===== config.mk =====
export PLATFORM = ihp-sg13g2
export DESIGN_NAME = glb_2_lb
export DESIGN_NICKNAME = d
export VERILOG_FILES = /design/src/rtl/glb_pkg.sv /design/src/rtl/glb2lb_fifo.sv /design/src/rtl/glb_2_lb.sv
export SDC_FILE = /design/constraint.sdc
export NUM_CORES = 1
export LEC_CHECK = 0
export BUFFER_PORTS_ARGS = -buffer_cell sg13g2_buf_2
export CAP_MARGIN = 20
export CORE_ASPECT_RATIO = 2
export CORE_MARGIN = 22
export CORE_UTILIZATION = 45
export CTS_BUF_LIST = sg13g2_buf_4 sg13g2_buf_8
export DETAILED_ROUTE_END_ITERATION = 6
export PLACE_DENSITY_LB_ADDON = 0.2
export REMOVE_ABC_BUFFERS = 1
export SLEW_MARGIN = 20
export SYNTH_ARGS = -nofsm -noshare
export SYNTH_HDL_FRONTEND = slang
export SYNTH_SLANG_ARGS = --single-unit

===== constraint.sdc =====
create_clock -name clock -period 3 [get_ports clock]
set_input_delay 0.15 -clock clock [delete_from_list [all_inputs] [get_ports clock]]
set_output_delay 0.15 -clock clock [all_outputs]
set_load 0.005 [all_outputs]

===== src/rtl/glb_pkg.sv =====
// glb_pkg: shared widths and FSM encoding for the GLB-to-LB tile fetcher.
package glb_pkg;
  localparam int GLB_ADDR_W = 16;
  localparam int GLB_DATA_W = 128;
  localparam int TILE_DIM_W = 5;

  typedef enum logic [2:0] {
    IDLE  = 3'b001,
    FETCH = 3'b010,
    DRAIN = 3'b100
  } state_e;
endpackage


===== src/rtl/glb2lb_fifo.sv =====
// glb2lb_fifo: first-word-fall-through skid FIFO.
// head_o is meaningful only while count_o is nonzero.
module glb2lb_fifo #(
  parameter int DEPTH = 4,
  parameter int WIDTH = 129,
  localparam int CW = $clog2(DEPTH + 1),
  localparam int PW = (DEPTH > 1) ? $clog2(DEPTH) : 1
) (
  input  logic             clk_i,
  input  logic             rst_i,
  input  logic             push_i,
  input  logic             pop_i,
  input  logic [WIDTH-1:0] din_i,
  output logic [WIDTH-1:0] head_o,
  output logic [CW-1:0]    count_o
);
  logic [WIDTH-1:0] mem_q [DEPTH];
  logic [PW-1:0]    wr_q;
  logic [PW-1:0]    rd_q;
  logic [CW-1:0]    cnt_q;

  function automatic logic [PW-1:0] inc(
    input logic [PW-1:0] p
  );
    return (p == PW'(DEPTH - 1)) ? '0 : p + 1'b1;
  endfunction

  always_ff @(posedge clk_i) begin
    if (rst_i) begin
      wr_q  <= '0;
      rd_q  <= '0;
      cnt_q <= '0;
    end else begin
      if (push_i) wr_q <= inc(wr_q);
      if (pop_i)  rd_q <= inc(rd_q);
      unique case ({push_i, pop_i})
        2'b10:   cnt_q <= cnt_q + 1'b1;
        2'b01:   cnt_q <= cnt_q - 1'b1;
        default: ;
      endcase
    end
  end

  always_ff @(posedge clk_i) begin
    if (push_i) mem_q[wr_q] <= din_i;
  end

  assign head_o  = mem_q[rd_q];
  assign count_o = cnt_q;
endmodule


===== src/rtl/glb_2_lb.sv =====
// glb_2_lb: streams a row-major GLB tile into the line buffer.
// Define GLB2LB_PERF_CNT_EN to add the stall_cycles counter output.
module glb_2_lb
  import glb_pkg::*;
#(
  parameter int RD_LATENCY = 1,
  parameter int FIFO_DEPTH = 4
) (
  input  logic                  clock,
  input  logic                  rst,
  input  logic                  start,
  input  logic [GLB_ADDR_W-1:0] if_base_addr,
  input  logic [GLB_ADDR_W-1:0] if_page_length,
  input  logic [TILE_DIM_W-1:0] if_tile_length,
  input  logic [TILE_DIM_W-1:0] if_tile_height,
  output logic                  busy,
  output logic                  done,
  output logic                  rd_en,
  output logic [GLB_ADDR_W-1:0] rd_addr,
  input  logic [GLB_DATA_W-1:0] rd_data,
  output logic                  lb_valid,
  input  logic                  lb_ready,
  output logic [GLB_DATA_W-1:0] lb_data,
  output logic                  lb_last
`ifdef GLB2LB_PERF_CNT_EN
  ,
  output logic [15:0]           stall_cycles
`endif
);
  localparam int CW   = $clog2(FIFO_DEPTH + 1);
  localparam int PADW = GLB_ADDR_W - TILE_DIM_W;

  state_e                state_q, state_d;
  logic [GLB_ADDR_W-1:0] base_q, page_q;
  logic [TILE_DIM_W-1:0] len_q, hgt_q;
  logic [TILE_DIM_W-1:0] cnt_h_q, cnt_h_d;
  logic [TILE_DIM_W-1:0] cnt_v_q, cnt_v_d;
  logic [RD_LATENCY-1:0] vld_q, tag_q;
  logic [CW-1:0]         infl_q, fifo_cnt;
  logic                  done_q, done_d;
  logic                  accept, nz, row_end, last_rd;
  logic                  push, pop, credit_ok;
  logic [GLB_DATA_W:0]   head;

  assign accept  = (state_q == IDLE) && start;
  assign nz      = (|if_tile_length) && (|if_tile_height);
  assign row_end = cnt_h_q == len_q - 1'b1;
  assign last_rd = row_end && (cnt_v_q == hgt_q - 1'b1);
  assign push    = vld_q[RD_LATENCY-1];
  assign pop     = lb_valid && lb_ready;
  // Pops free a credit only once fifo_cnt has actually dropped
  assign credit_ok =
    (32'(fifo_cnt) + 32'(infl_q)) < FIFO_DEPTH;

  always_comb begin
    state_d = state_q;
    cnt_h_d = cnt_h_q;
    cnt_v_d = cnt_v_q;
    done_d  = 1'b0;
    rd_en   = 1'b0;
    unique case (state_q)
      IDLE: begin
        if (start && !nz) begin
          done_d = 1'b1;
        end else if (start) begin
          state_d = FETCH;
          cnt_h_d = '0;
          cnt_v_d = '0;
        end
      end
      FETCH: begin
        if (credit_ok) begin
          rd_en = 1'b1;
          if (last_rd) begin
            state_d = DRAIN;
          end else if (row_end) begin
            cnt_h_d = '0;
            cnt_v_d = cnt_v_q + 1'b1;
          end else begin
            cnt_h_d = cnt_h_q + 1'b1;
          end
        end
      end
      DRAIN: begin
        if (pop && lb_last) begin
          state_d = IDLE;
          done_d  = 1'b1;
        end
      end
      default: state_d = IDLE;
    endcase
  end

  always_ff @(posedge clock) begin
    if (rst) begin
      state_q <= IDLE;
      cnt_h_q <= '0;
      cnt_v_q <= '0;
      base_q  <= '0;
      page_q  <= '0;
      len_q   <= '0;
      hgt_q   <= '0;
      vld_q   <= '0;
      tag_q   <= '0;
      infl_q  <= '0;
      done_q  <= 1'b0;
    end else begin
      state_q <= state_d;
      cnt_h_q <= cnt_h_d;
      cnt_v_q <= cnt_v_d;
      done_q  <= done_d;
      if (accept && nz) begin
        base_q <= if_base_addr;
        page_q <= if_page_length;
        len_q  <= if_tile_length;
        hgt_q  <= if_tile_height;
      end
      vld_q[0] <= rd_en;
      tag_q[0] <= rd_en && last_rd;
      for (int i = 1; i < RD_LATENCY; i++) begin
        vld_q[i] <= vld_q[i-1];
        tag_q[i] <= tag_q[i-1];
      end
      if (rd_en && !push)
        infl_q <= infl_q + 1'b1;
      else if (!rd_en && push)
        infl_q <= infl_q - 1'b1;
    end
  end

  assign rd_addr = base_q
    + GLB_ADDR_W'({{PADW{1'b0}}, cnt_v_q} * page_q)
    + {{PADW{1'b0}}, cnt_h_q};

  glb2lb_fifo #(
    .DEPTH (FIFO_DEPTH),
    .WIDTH (GLB_DATA_W + 1)
  ) u_fifo (
    .clk_i   (clock),
    .rst_i   (rst),
    .push_i  (push),
    .pop_i   (pop),
    .din_i   ({tag_q[RD_LATENCY-1], rd_data}),
    .head_o  (head),
    .count_o (fifo_cnt)
  );

  assign lb_valid = fifo_cnt != '0;
  assign lb_last  = lb_valid && head[GLB_DATA_W];
  assign lb_data  = lb_valid ? head[GLB_DATA_W-1:0] : '0;
  assign busy     = state_q != IDLE;
  assign done     = done_q;

`ifdef GLB2LB_PERF_CNT_EN
  logic [15:0] stall_q;

  always_ff @(posedge clock) begin
    if (rst || accept)
      stall_q <= '0;
    else if (busy && lb_valid && !lb_ready
             && stall_q != 16'hFFFF)
      stall_q <= stall_q + 1'b1;
  end

  assign stall_cycles = stall_q;
`endif
endmodule


==> results of run 1 <==
-- worst max-delay path, stage by stage, from the launching register on --
cell,delay (ns)
dfrbpq_2,0.24
buf_8,0.11
nand2_2,0.07
xnor2_1,0.11
xnor2_1,0.18
or4_1,0.14
nand4_1,0.15
xor2_1,0.19
xor2_1,0.19
o21ai_1,0.08
o21ai_1,0.13
buf_2,0.14
nor3_2,0.05
nor4_2,0.23
o21ai_1,0.17
a21o_2,0.17
nor2b_1,0.08
o21ai_1,0.11
xnor2_1,0.11
buf_2,0.09
-- metal layers --
metal | wire [µm] | global-route usage (%) | vias to the layer above
Metal1 | - | - | 10900
Metal2 | 62200 | 24.3 | 9469
Metal3 | 47000 | 13.9 | 305
Metal4 | 2000 | 0.116 | 0
Metal5 | 0 | 0 | -
-- area by class of cell --
| cell class | count | area (µm²) |
|---|---|---|
| Clock buffer | 97 | 2290 |
| Clock inverter | 1 | 18.1 |
| Fill cell | 6113 | 52200 |
| Inverter | 29 | 160 |
| Multi-Input combinational cell | 1562 | 23400 |
| Sequential cell | 586 | 28700 |
| Tie cell | 586 | 4250 |
| Timing Repair Buffer | 776 | 8100 |
-- report_power, final --
group	internal, mW	total (mW)	switching [mW]
registers	11.6	12.0	0.336
clock network	2.38	4.39	2.00
logic	1.18	1.86	0.678
-- final timing paths --
| kind | endpoint | startpoint | slack (ns) |
|---|---|---|---|
| max | rd_addr[13] | page_q[1]$_SDFFE_PP0P_ | -0.28 |
| min | u_fifo.rd_q[1]$_SDFFE_PP0P_ | lb_ready | 0.11 |
| max reg2reg | cnt_v_q[4]$_SDFFE_PP0P_ | hgt_q[1]$_SDFFE_PP0P_ | 0.67 |
| min reg2reg | len_q[4]$_SDFFE_PP0P_ | len_q[4]$_SDFFE_PP0P_ | 0.31 |
-- kinds of logic (layout without fill, tap and decap cells) --
kind of cell	after synthesis	count (layout)	share of synthesized area [%]
xor gates and xnor gates	159	159	4.28
AOI/OAI and AO/OA	197	197	3.49
buffers and inverters	243	903	3.58
muxes	654	654	26.8
and+or+nand+nor	552	552	8.67
other	1	586	0.0135
DFF	586	586	53.2
-- cell usage in the layout (no fill, tap or decap), drive strengths merged, types with 63 or more instances in the layout --
master       instances
buf                699
tiehi              586
dfrbpq             586
mux2               525
nand2              193
dlygate4sd3        174
and2               158
mux4               129
xnor2              117
a21oi               97
o21ai               70
nor2                63
-- repair_timing --
item,in CTS,in global routing
endpoints found under the setup margin,7,7
hold buffers,174,0
setup buffers,14,14
pin swaps,27,22
gates resized for setup,32,12
endpoints found under the hold margin,557,0
-- state kept, by name (all words and copies together) (netlist names), named ones only --
name            cells
u_fifo.mem_q      516
len_q               5
u_fifo.rd_q         2
done                1
infl_q              3
u_fifo.wr_q         2
page_q             16
cnt_v_q             5
u_fifo.count_o      3
cnt_h_q             5
tag_q               1
push                1
base_q             16
hgt_q               5
state_q             3
-- through the flow --
stage                     power (mW)  setup slack (ns)  util, %  area, µm²  setup TNS (ns)
final                           18.2            -0.276     56.2      66900           -1.14
after global routing            18.8            -0.567     56.2      66900           -3.10
after CTS                       18.3            -0.243     56.0      66700          -0.974
after global placement          13.7           0.00781     51.5      61400               0
after detailed placement        13.7           -0.0530     51.5      61400         -0.0657
after floorplan                 13.3             -4.12        -      56400        -1504.31
==> flow_summary.ini, run 1 <==
[run_status]
status = finished, violations left
violations = max-fanout violations, negative setup slack

[timing]
min_period_ns = 3.28
tightest_slew_ns = 0.871
fin_worst_skew_ns = 0.0113
period_share_pct = 109
fmax_mhz = 305
slew_headroom_pct = 65.2
fin_ws_ns = -0.276
rsz0062_at_grt = yes
drv_fanout = 1
maxSlewViolCount = 0
finalSetupViolCount = 6
final-hold-violation-count = 0
hold_ws_ns = 0.108

[global_routing]
grt_pass1_wl_um = 167000
grt_pass1_vias = 21900
grt_antenna_before_repair = 0
track_usage_pct = 9.30
grt_max_degree = 17
grt_overflow = 0

[clock_tree]
cts_max_path_buffers = 3
clk_pin_slew_ns = 0.04
cts_tree = built
root_buffer = buf_8
cts_sinks = 586
clkLatencyLatePin_ns = 0.37
cts_inserted_buffers = 91
cts.htree.levels = 4

[synth]
netlist.area_leader.share_pct = 53.2
ys_ff_latch = 586
yosysMostFrequentCell = dfrbpq_1
synth_area_leaders = dfrbpq_1 53%, mux2_1 18%, mux4_1 9.1%
synth_ff_type = dfrbpq_1
synth-seq-area-share_pct = 53.2
yosys.cell_types.count = 38
synth_commonest_cells = 586 x dfrbpq_1, 525 x mux2_1, 190 x nand2_1, 188 x buf_1, 158 x and2_1
yosysWarnings = 1
syn_inst = 2392
yosys.area.top_type = dfrbpq_1
avgSynthCellArea_um2 = 22.6
syn_area_mm2 = 0.0540

[die]
dieHeight_um = 534
fp-row-count = 129
start_util_pct = 45.3
taps = 0
io-pin-count = 323
die_w_um = 289
coreArea_mm2 = 0.119
die_area_mm2 = 0.154

[route]
routed_wl_um = 111000
firstDrtPassIters = 5
vias = 20700
drtIter0Drc = 882
ant_nets = 0
vias_per_cell = 5.68
wl_per_cell_um = 30.6
route.detailed.drc = 0

[finish]
stdcell_count = 3637
area_growth_pct = 24.0
final_net_count = 3806
diodes = 0
drive_above_1_share_pct = 13.9

[critical_path]
worstPathArrival_ns = 3.13
cp.required_ns = 2.85
startpoint_type = flip-flop
critPathMaxFanout = 7
worstSetupPathType = reg -> out
ff2ff_path_depth = 15
cp-end-kind = primary output

[place]
dp_cells = 3337
hpwl_um = 86200
port_buffers = 322
gp_congestion = 0.556

[power_and_ir_drop]
power_density_mw_per_mm2 = 272
leakagePower_nw = 3720
peakVddDrop_mv = 5.80

[flow_run]
drv_cap = 0

[min_path]
hold_path_depth = 4
hold_class = in -> reg
No activity file was read; power rests on OpenSTA's default activity.
==> run 2: changes to the inputs <==
--- a/config.mk
+++ b/config.mk
@@ -9,7 +9,7 @@
 export CAP_MARGIN = 20
 export CORE_ASPECT_RATIO = 2
 export CORE_MARGIN = 22
-export CORE_UTILIZATION = 45
+export CORE_UTILIZATION = 31
 export CTS_BUF_LIST = sg13g2_buf_4 sg13g2_buf_8
 export DETAILED_ROUTE_END_ITERATION = 6
 export PLACE_DENSITY_LB_ADDON = 0.2
==> flow_summary.ini, run 2 (synthesis results as in run 1) <==
[run_status]
status = finished, violations left
violations = max-fanout violations, negative setup slack

[timing]
slew_headroom_pct = 60.8
period_share_pct = 110
tns_ns = -1.28
fmax_mhz = 303
finalSetupViolCount = 7
maxSlewViolCount = 0
final-hold-violation-count = 0
min_period_ns = 3.30
tightest_slew_ns = 0.982
fin_ws_ns = -0.299
rsz0062_at_grt = yes
hold_ws_ns = 0.273
drv_fanout = 1
fin_worst_skew_ns = 0.0186

[power_and_ir_drop]
comb_power_share_pct = 10.3
leakagePower_nw = 6990
power_density_mw_per_mm2 = 272
p_clk_share_pct = 24.6
switchingPower_mw = 3.13
internal_power_mw = 15.2
peakVddDrop_mv = 3.71
total_power_mw = 18.3
switching_share_pct = 17.1
power_frac_seq_pct = 65.1

[route]
route.detailed.drc = 0
firstDrtPassIters = 4
ant_nets = 0
metal2Wirelength_um = 68200
wl_metal3_um = 48300
routed_wl_um = 118000
vias_per_cell = 5.53
vias = 20300
wl_per_cell_um = 32.1
dr_wl_metal4_um = 1250
drtIter0Drc = 818

[clock_tree]
clkLatencyLatePin_ns = 0.42
cts_sinks = 586
root_buffer = buf_8
cts.htree.levels = 4
cts_tree = built
clk_pin_slew_ns = 0.04
cts_max_path_buffers = 3
cts_inserted_buffers = 91

[critical_path]
cp-end-kind = primary output
cp.required_ns = 2.85
reg2reg_slack_ns = 0.79
startpoint_type = flip-flop
worstSetupPathType = reg -> out
critPathMaxFanout = 7
worstPathArrival_ns = 3.15

[finish]
reg_top3 = u_fifo.mem_q (516), base_q (16), page_q (16)
diodes = 0
largest_reg_flops = 516
layout_commonest_cell = tiehi
drive_above_1_share_pct = 14.1
top_register = u_fifo.mem_q
final_net_count = 3840
area_growth_pct = 24.7
most-common-layout-cells = 586 x tiehi, 579 x dfrbpq_1, 525 x mux2_1

[min_path]
hold_class = in -> reg

[global_routing]
metal3_usage_pct = 10.5
grt_pass1_wl_um = 173000
grt_max_degree = 17
grt_util_metal2_pct = 18.7
grt_pass1_vias = 22000
grt_antenna_before_repair = 1
metal4_usage_pct = 0.0195
grt_overflow = 0
track_usage_pct = 7.08
grt-busiest-layer = Metal2

[die]
coreArea_mm2 = 0.173
io-pin-count = 323
start_util_pct = 31.2
taps = 0
dieHeight_um = 634
fp-row-count = 155
die_w_um = 339
die_area_mm2 = 0.215

[flow_run]
drv_cap = 0

[place]
hpwl_um = 91700
gp_congestion = 0.552
dp_slack_ns = 0.0965
port_buffers = 322
-- run 2: changes by cell type in the layout (fill, tap and decap cells not counted), moves of 2 or more --
cell	before	now
buf_1	225	245
nand2_2	6	9
buf_2	361	363
buf_4	3	10
dlygate4sd3_1	174	176
nand2_1	187	184
buf_8	110	113
-- run 2: final timing paths --
kind                        endpoint  depth (start not counted)                     from
max reg2reg  cnt_v_q[4]$_SDFFE_PP0P_                         15  cnt_h_q[4]$_SDFFE_PP0P_
min reg2reg    hgt_q[4]$_SDFFE_PP0P_                          2    hgt_q[4]$_SDFFE_PP0P_
max                      rd_addr[13]                         22   page_q[1]$_SDFFE_PP0P_
min           page_q[9]$_SDFFE_PP0P_                          4        if_page_length[9]
-- run 2: routing by layer --
layer	up-vias	share of wire (%)
Metal5	-	0
Metal4	0	1.1
Metal3	160	41
Metal2	9168	58
Metal1	11000	-
-- run 2: critical path, cell delays in order (launching register included) --
cell      delay (ns)
dfrbpq_2        0.22
buf_8           0.10
nand2_2         0.07
xnor2_1         0.12
xnor2_1         0.15
buf_1           0.10
o21ai_1         0.11
nand4_1         0.17
xor2_1          0.16
xor2_1          0.18
buf_1           0.10
nand3_1         0.06
o21ai_1         0.05
buf_2           0.12
nor3_2          0.05
nor4_2          0.13
buf_2           0.13
o21ai_1         0.14
a21o_2          0.17
nor2b_1         0.08
o21ai_1         0.10
xnor2_1         0.11
buf_2           0.10
-- run 2: final cells by class --
class / instances / area (µm²)
clock buffers: 97 / 2290
inverters: 29 / 160
flip-flops and latches: 586 / 28700
fillers: 10500 / 105000
repair buffers: 810 / 8470
tie cells: 586 / 4250
multi-input cells: 1562 / 23400
clock inverters: 1 / 18.1
-- run 2: power by group through the flow --
stage / sequential, mW / clock [mW] / combinational (mW)
final: 11.9 / 4.50 / 1.89
after detailed placement: 12.0 / 0 / 1.73
after global placement: 12.0 / 0 / 1.74
after floorplan: 11.9 / 0 / 1.34
after CTS: 11.9 / 4.61 / 1.92
after global routing: 12.0 / 4.90 / 2.07
-- run 2: metrics by stage --
| step | std cells | instance area, µm² | util, % |
|---|---|---|---|
| 2_1_floorplan | 2763 | 56400 | - |
| 3_3_place_gp | 3376 | 61800 | 35.8 |
| 3_5_place_dp | 3376 | 61800 | 35.8 |
| 4_1_cts | 3674 | 67200 | 38.9 |
| 5_1_grt | 3671 | 67300 | 39.0 |
| 6_report | 3671 | 67300 | 39.0 |
-- run 2: what timing repair did --
item                                   4_1_cts  5_1_grt
pin swaps                                   25       19
setup buffers                               26        8
hold buffers                               175        1
endpoints found under the hold margin      557        3
resized for setup                           26       13
setup endpoints to repair                    7       10
==> run 3: changes to the inputs <==
--- a/config.mk
+++ b/config.mk
@@ -5,7 +5,7 @@
 export SDC_FILE = /design/constraint.sdc
 export NUM_CORES = 1
 export LEC_CHECK = 0
-export BUFFER_PORTS_ARGS = -buffer_cell sg13g2_buf_2
+export BUFFER_PORTS_ARGS = -buffer_cell sg13g2_buf_1
 export CAP_MARGIN = 20
 export CORE_ASPECT_RATIO = 2
 export CORE_MARGIN = 22
==> flow_summary.ini, run 3 (synthesis results as in run 1) <==
[timing]
rsz0062_at_grt = yes
slew_headroom_pct = 80.3
maxSlewViolCount = 0
fmax_mhz = 314
finalSetupViolCount = 6
fin_ws_ns = -0.183
tns_ns = -0.667
final-hold-violation-count = 0
drv_fanout = 1
min_period_ns = 3.18
tightest_slew_ns = 0.494
period_share_pct = 106
fin_worst_skew_ns = 0.0154

[critical_path]
reg2reg_slack_ns = 0.79
worstPathArrival_ns = 3.03
cp.required_ns = 2.85
worst_r2r_endpoint = cnt_v_q[4]$_SDFFE_PP0P_
critPathMaxFanout = 6
startpoint_type = flip-flop
ff2ff_path_depth = 17
reg2reg_from = cnt_v_q[4]$_SDFFE_PP0P_
cp-startpoint = cnt_v_q[1]$_SDFFE_PP0P_
worstSetupPathType = reg -> out
cp-end-kind = primary output

[place]
gp_congestion = 0.547
port_buffers = 322
hpwl_um = 91100

[clock_tree]
cts.htree.levels = 4
root_buffer = buf_8
clkLatencyLatePin_ns = 0.42
cts_max_path_buffers = 3
cts_sinks = 586
cts_tree = built
clk_pin_slew_ns = 0.04
cts_inserted_buffers = 91

[run_status]
violations = max-fanout violations, negative setup slack
status = finished, violations left

[global_routing]
grt_overflow = 0
grt_pass1_vias = 21500
grt_antenna_before_repair = 0
grt_max_degree = 17
grt_pass1_wl_um = 172000
track_usage_pct = 7.09

[power_and_ir_drop]
switchingPower_mw = 3.11
power_density_mw_per_mm2 = 276
power_frac_seq_pct = 65.4
comb_power_share_pct = 10.0
internal_power_mw = 15.1
total_power_mw = 18.3
switching_share_pct = 17.0
leakagePower_nw = 7040
peakVddDrop_mv = 4.16
p_clk_share_pct = 24.7

[min_path]
hold_path_startpoint = rst
hold_path_depth = 2
whs_endpoint = infl_q[2]$_SDFFE_PP0P_
hold_class = in -> reg

[route]
route.detailed.drc = 0
vias = 20100
drtIter0Drc = 863
wl_per_cell_um = 32.1
vias_per_cell = 5.53
routed_wl_um = 117000
ant_nets = 0
firstDrtPassIters = 4

[finish]
top_register = u_fifo.mem_q
layout_commonest_cell = tiehi
most-common-layout-cells = 586 x tiehi, 578 x dfrbpq_1, 572 x buf_1
largest_reg_flops = 516
final_net_count = 3807
area_growth_pct = 22.6
reg_top3 = u_fifo.mem_q (516), base_q (16), page_q (16)
drive_above_1_share_pct = 4.34

[die]
fp-row-count = 155
dieHeight_um = 634
coreArea_mm2 = 0.173
die_w_um = 339
taps = 0
io-pin-count = 323
start_util_pct = 31.2
die_area_mm2 = 0.215

[flow_run]
drv_cap = 0
-- run 3: changes by cell type in the layout (fill, tap and decap cells not counted), sizes merged --
| cell | change |
|---|---|
| inv | +1 |
| dlygate4sd3 | -5 |
| buf | -28 |
| antennanp | +1 |
-- run 3: timing repair --
| item | CTS | global route |
|---|---|---|
| endpoints found under the hold margin | 555 | 0 |
| hold buffers | 171 | 0 |
| setup buffers | 11 | 7 |
| resized for setup | 24 | 12 |
| pin swaps | 21 | 14 |
| endpoints found under the setup margin | 7 | 8 |
-- run 3: how the worst max path moves through the flow --
stage | endpoint | slack (ns) | cells after the start
3_5_place_dp | rd_addr[13] | 0.09 | 20
5_1_grt | rd_addr[13] | -0.50 | 20
2_1_floorplan | u_fifo.mem_q[0][0]$_DFFE_PP_ | -4.12 | 3
6_report | rd_addr[13] | -0.18 | 21
4_1_cts | rd_addr[13] | -0.27 | 20
3_3_place_gp | rd_addr[13] | 0.09 | 20
-- run 3: final cells by class --
cell class | count | area [µm²]
fillers | 10500 | 107000
flip-flops and latches | 586 | 28700
multi-input cells | 1562 | 23300
repair buffers | 777 | 7340
tie cells | 586 | 4250
clock buffers | 97 | 2290
inverters | 29 | 160
clock inverters | 2 | 16.3
diodes | 1 | 5.44
-- run 3: layer usage --
metal / vias up / global-route usage [%] / routed length [µm]
Metal2: 9031 / 18.8 / 67400
Metal5: - / 0 / 0
Metal4: 0 / 0.0741 / 1380
Metal3: 187 / 10.4 / 48100
Metal1: 10900 / - / -
-- run 3: critical path: stages (launching register included) --
cell and delay [ns]:
dfrbpq_2 0.21, buf_4 0.12, buf_1 0.07, nand2_1 0.08, xor2_1 0.13, xnor2_1 0.13, xor2_1 0.21, xor2_1 0.20
a21oi_1 0.11, nor2_2 0.09, o21ai_1 0.06, o21ai_1 0.12, buf_2 0.12, nor3_1 0.06, nor4_2 0.11, buf_2 0.13
o21ai_1 0.11, a21o_2 0.17, nor2b_1 0.08, o21ai_1 0.10, xnor2_1 0.11, buf_2 0.09
-- run 3: through the flow --
stage               instances  util, %  worst slack (ns)  cell area (µm²)  hold WS, ns
floorplan                2763        -             -4.12            56400        0.203
CTS                      3633     38.2            -0.266            66000       0.0860
finish                   3640     38.3            -0.183            66100       0.0945
detailed placement       3352     35.2            0.0886            60800        0.302
global route             3639     38.3            -0.496            66100       0.0762
global placement         3352     35.2            0.0865            60800        0.300
-- run 3: power groups by stage --
stage,registers [mW],logic [mW],clock network [mW]
2_1_floorplan,11.9,1.34,0
3_3_place_gp,12.0,1.68,0
3_5_place_dp,12.0,1.67,0
4_1_cts,11.9,1.85,4.63
5_1_grt,12.0,2.02,4.92
6_report,11.9,1.82,4.50
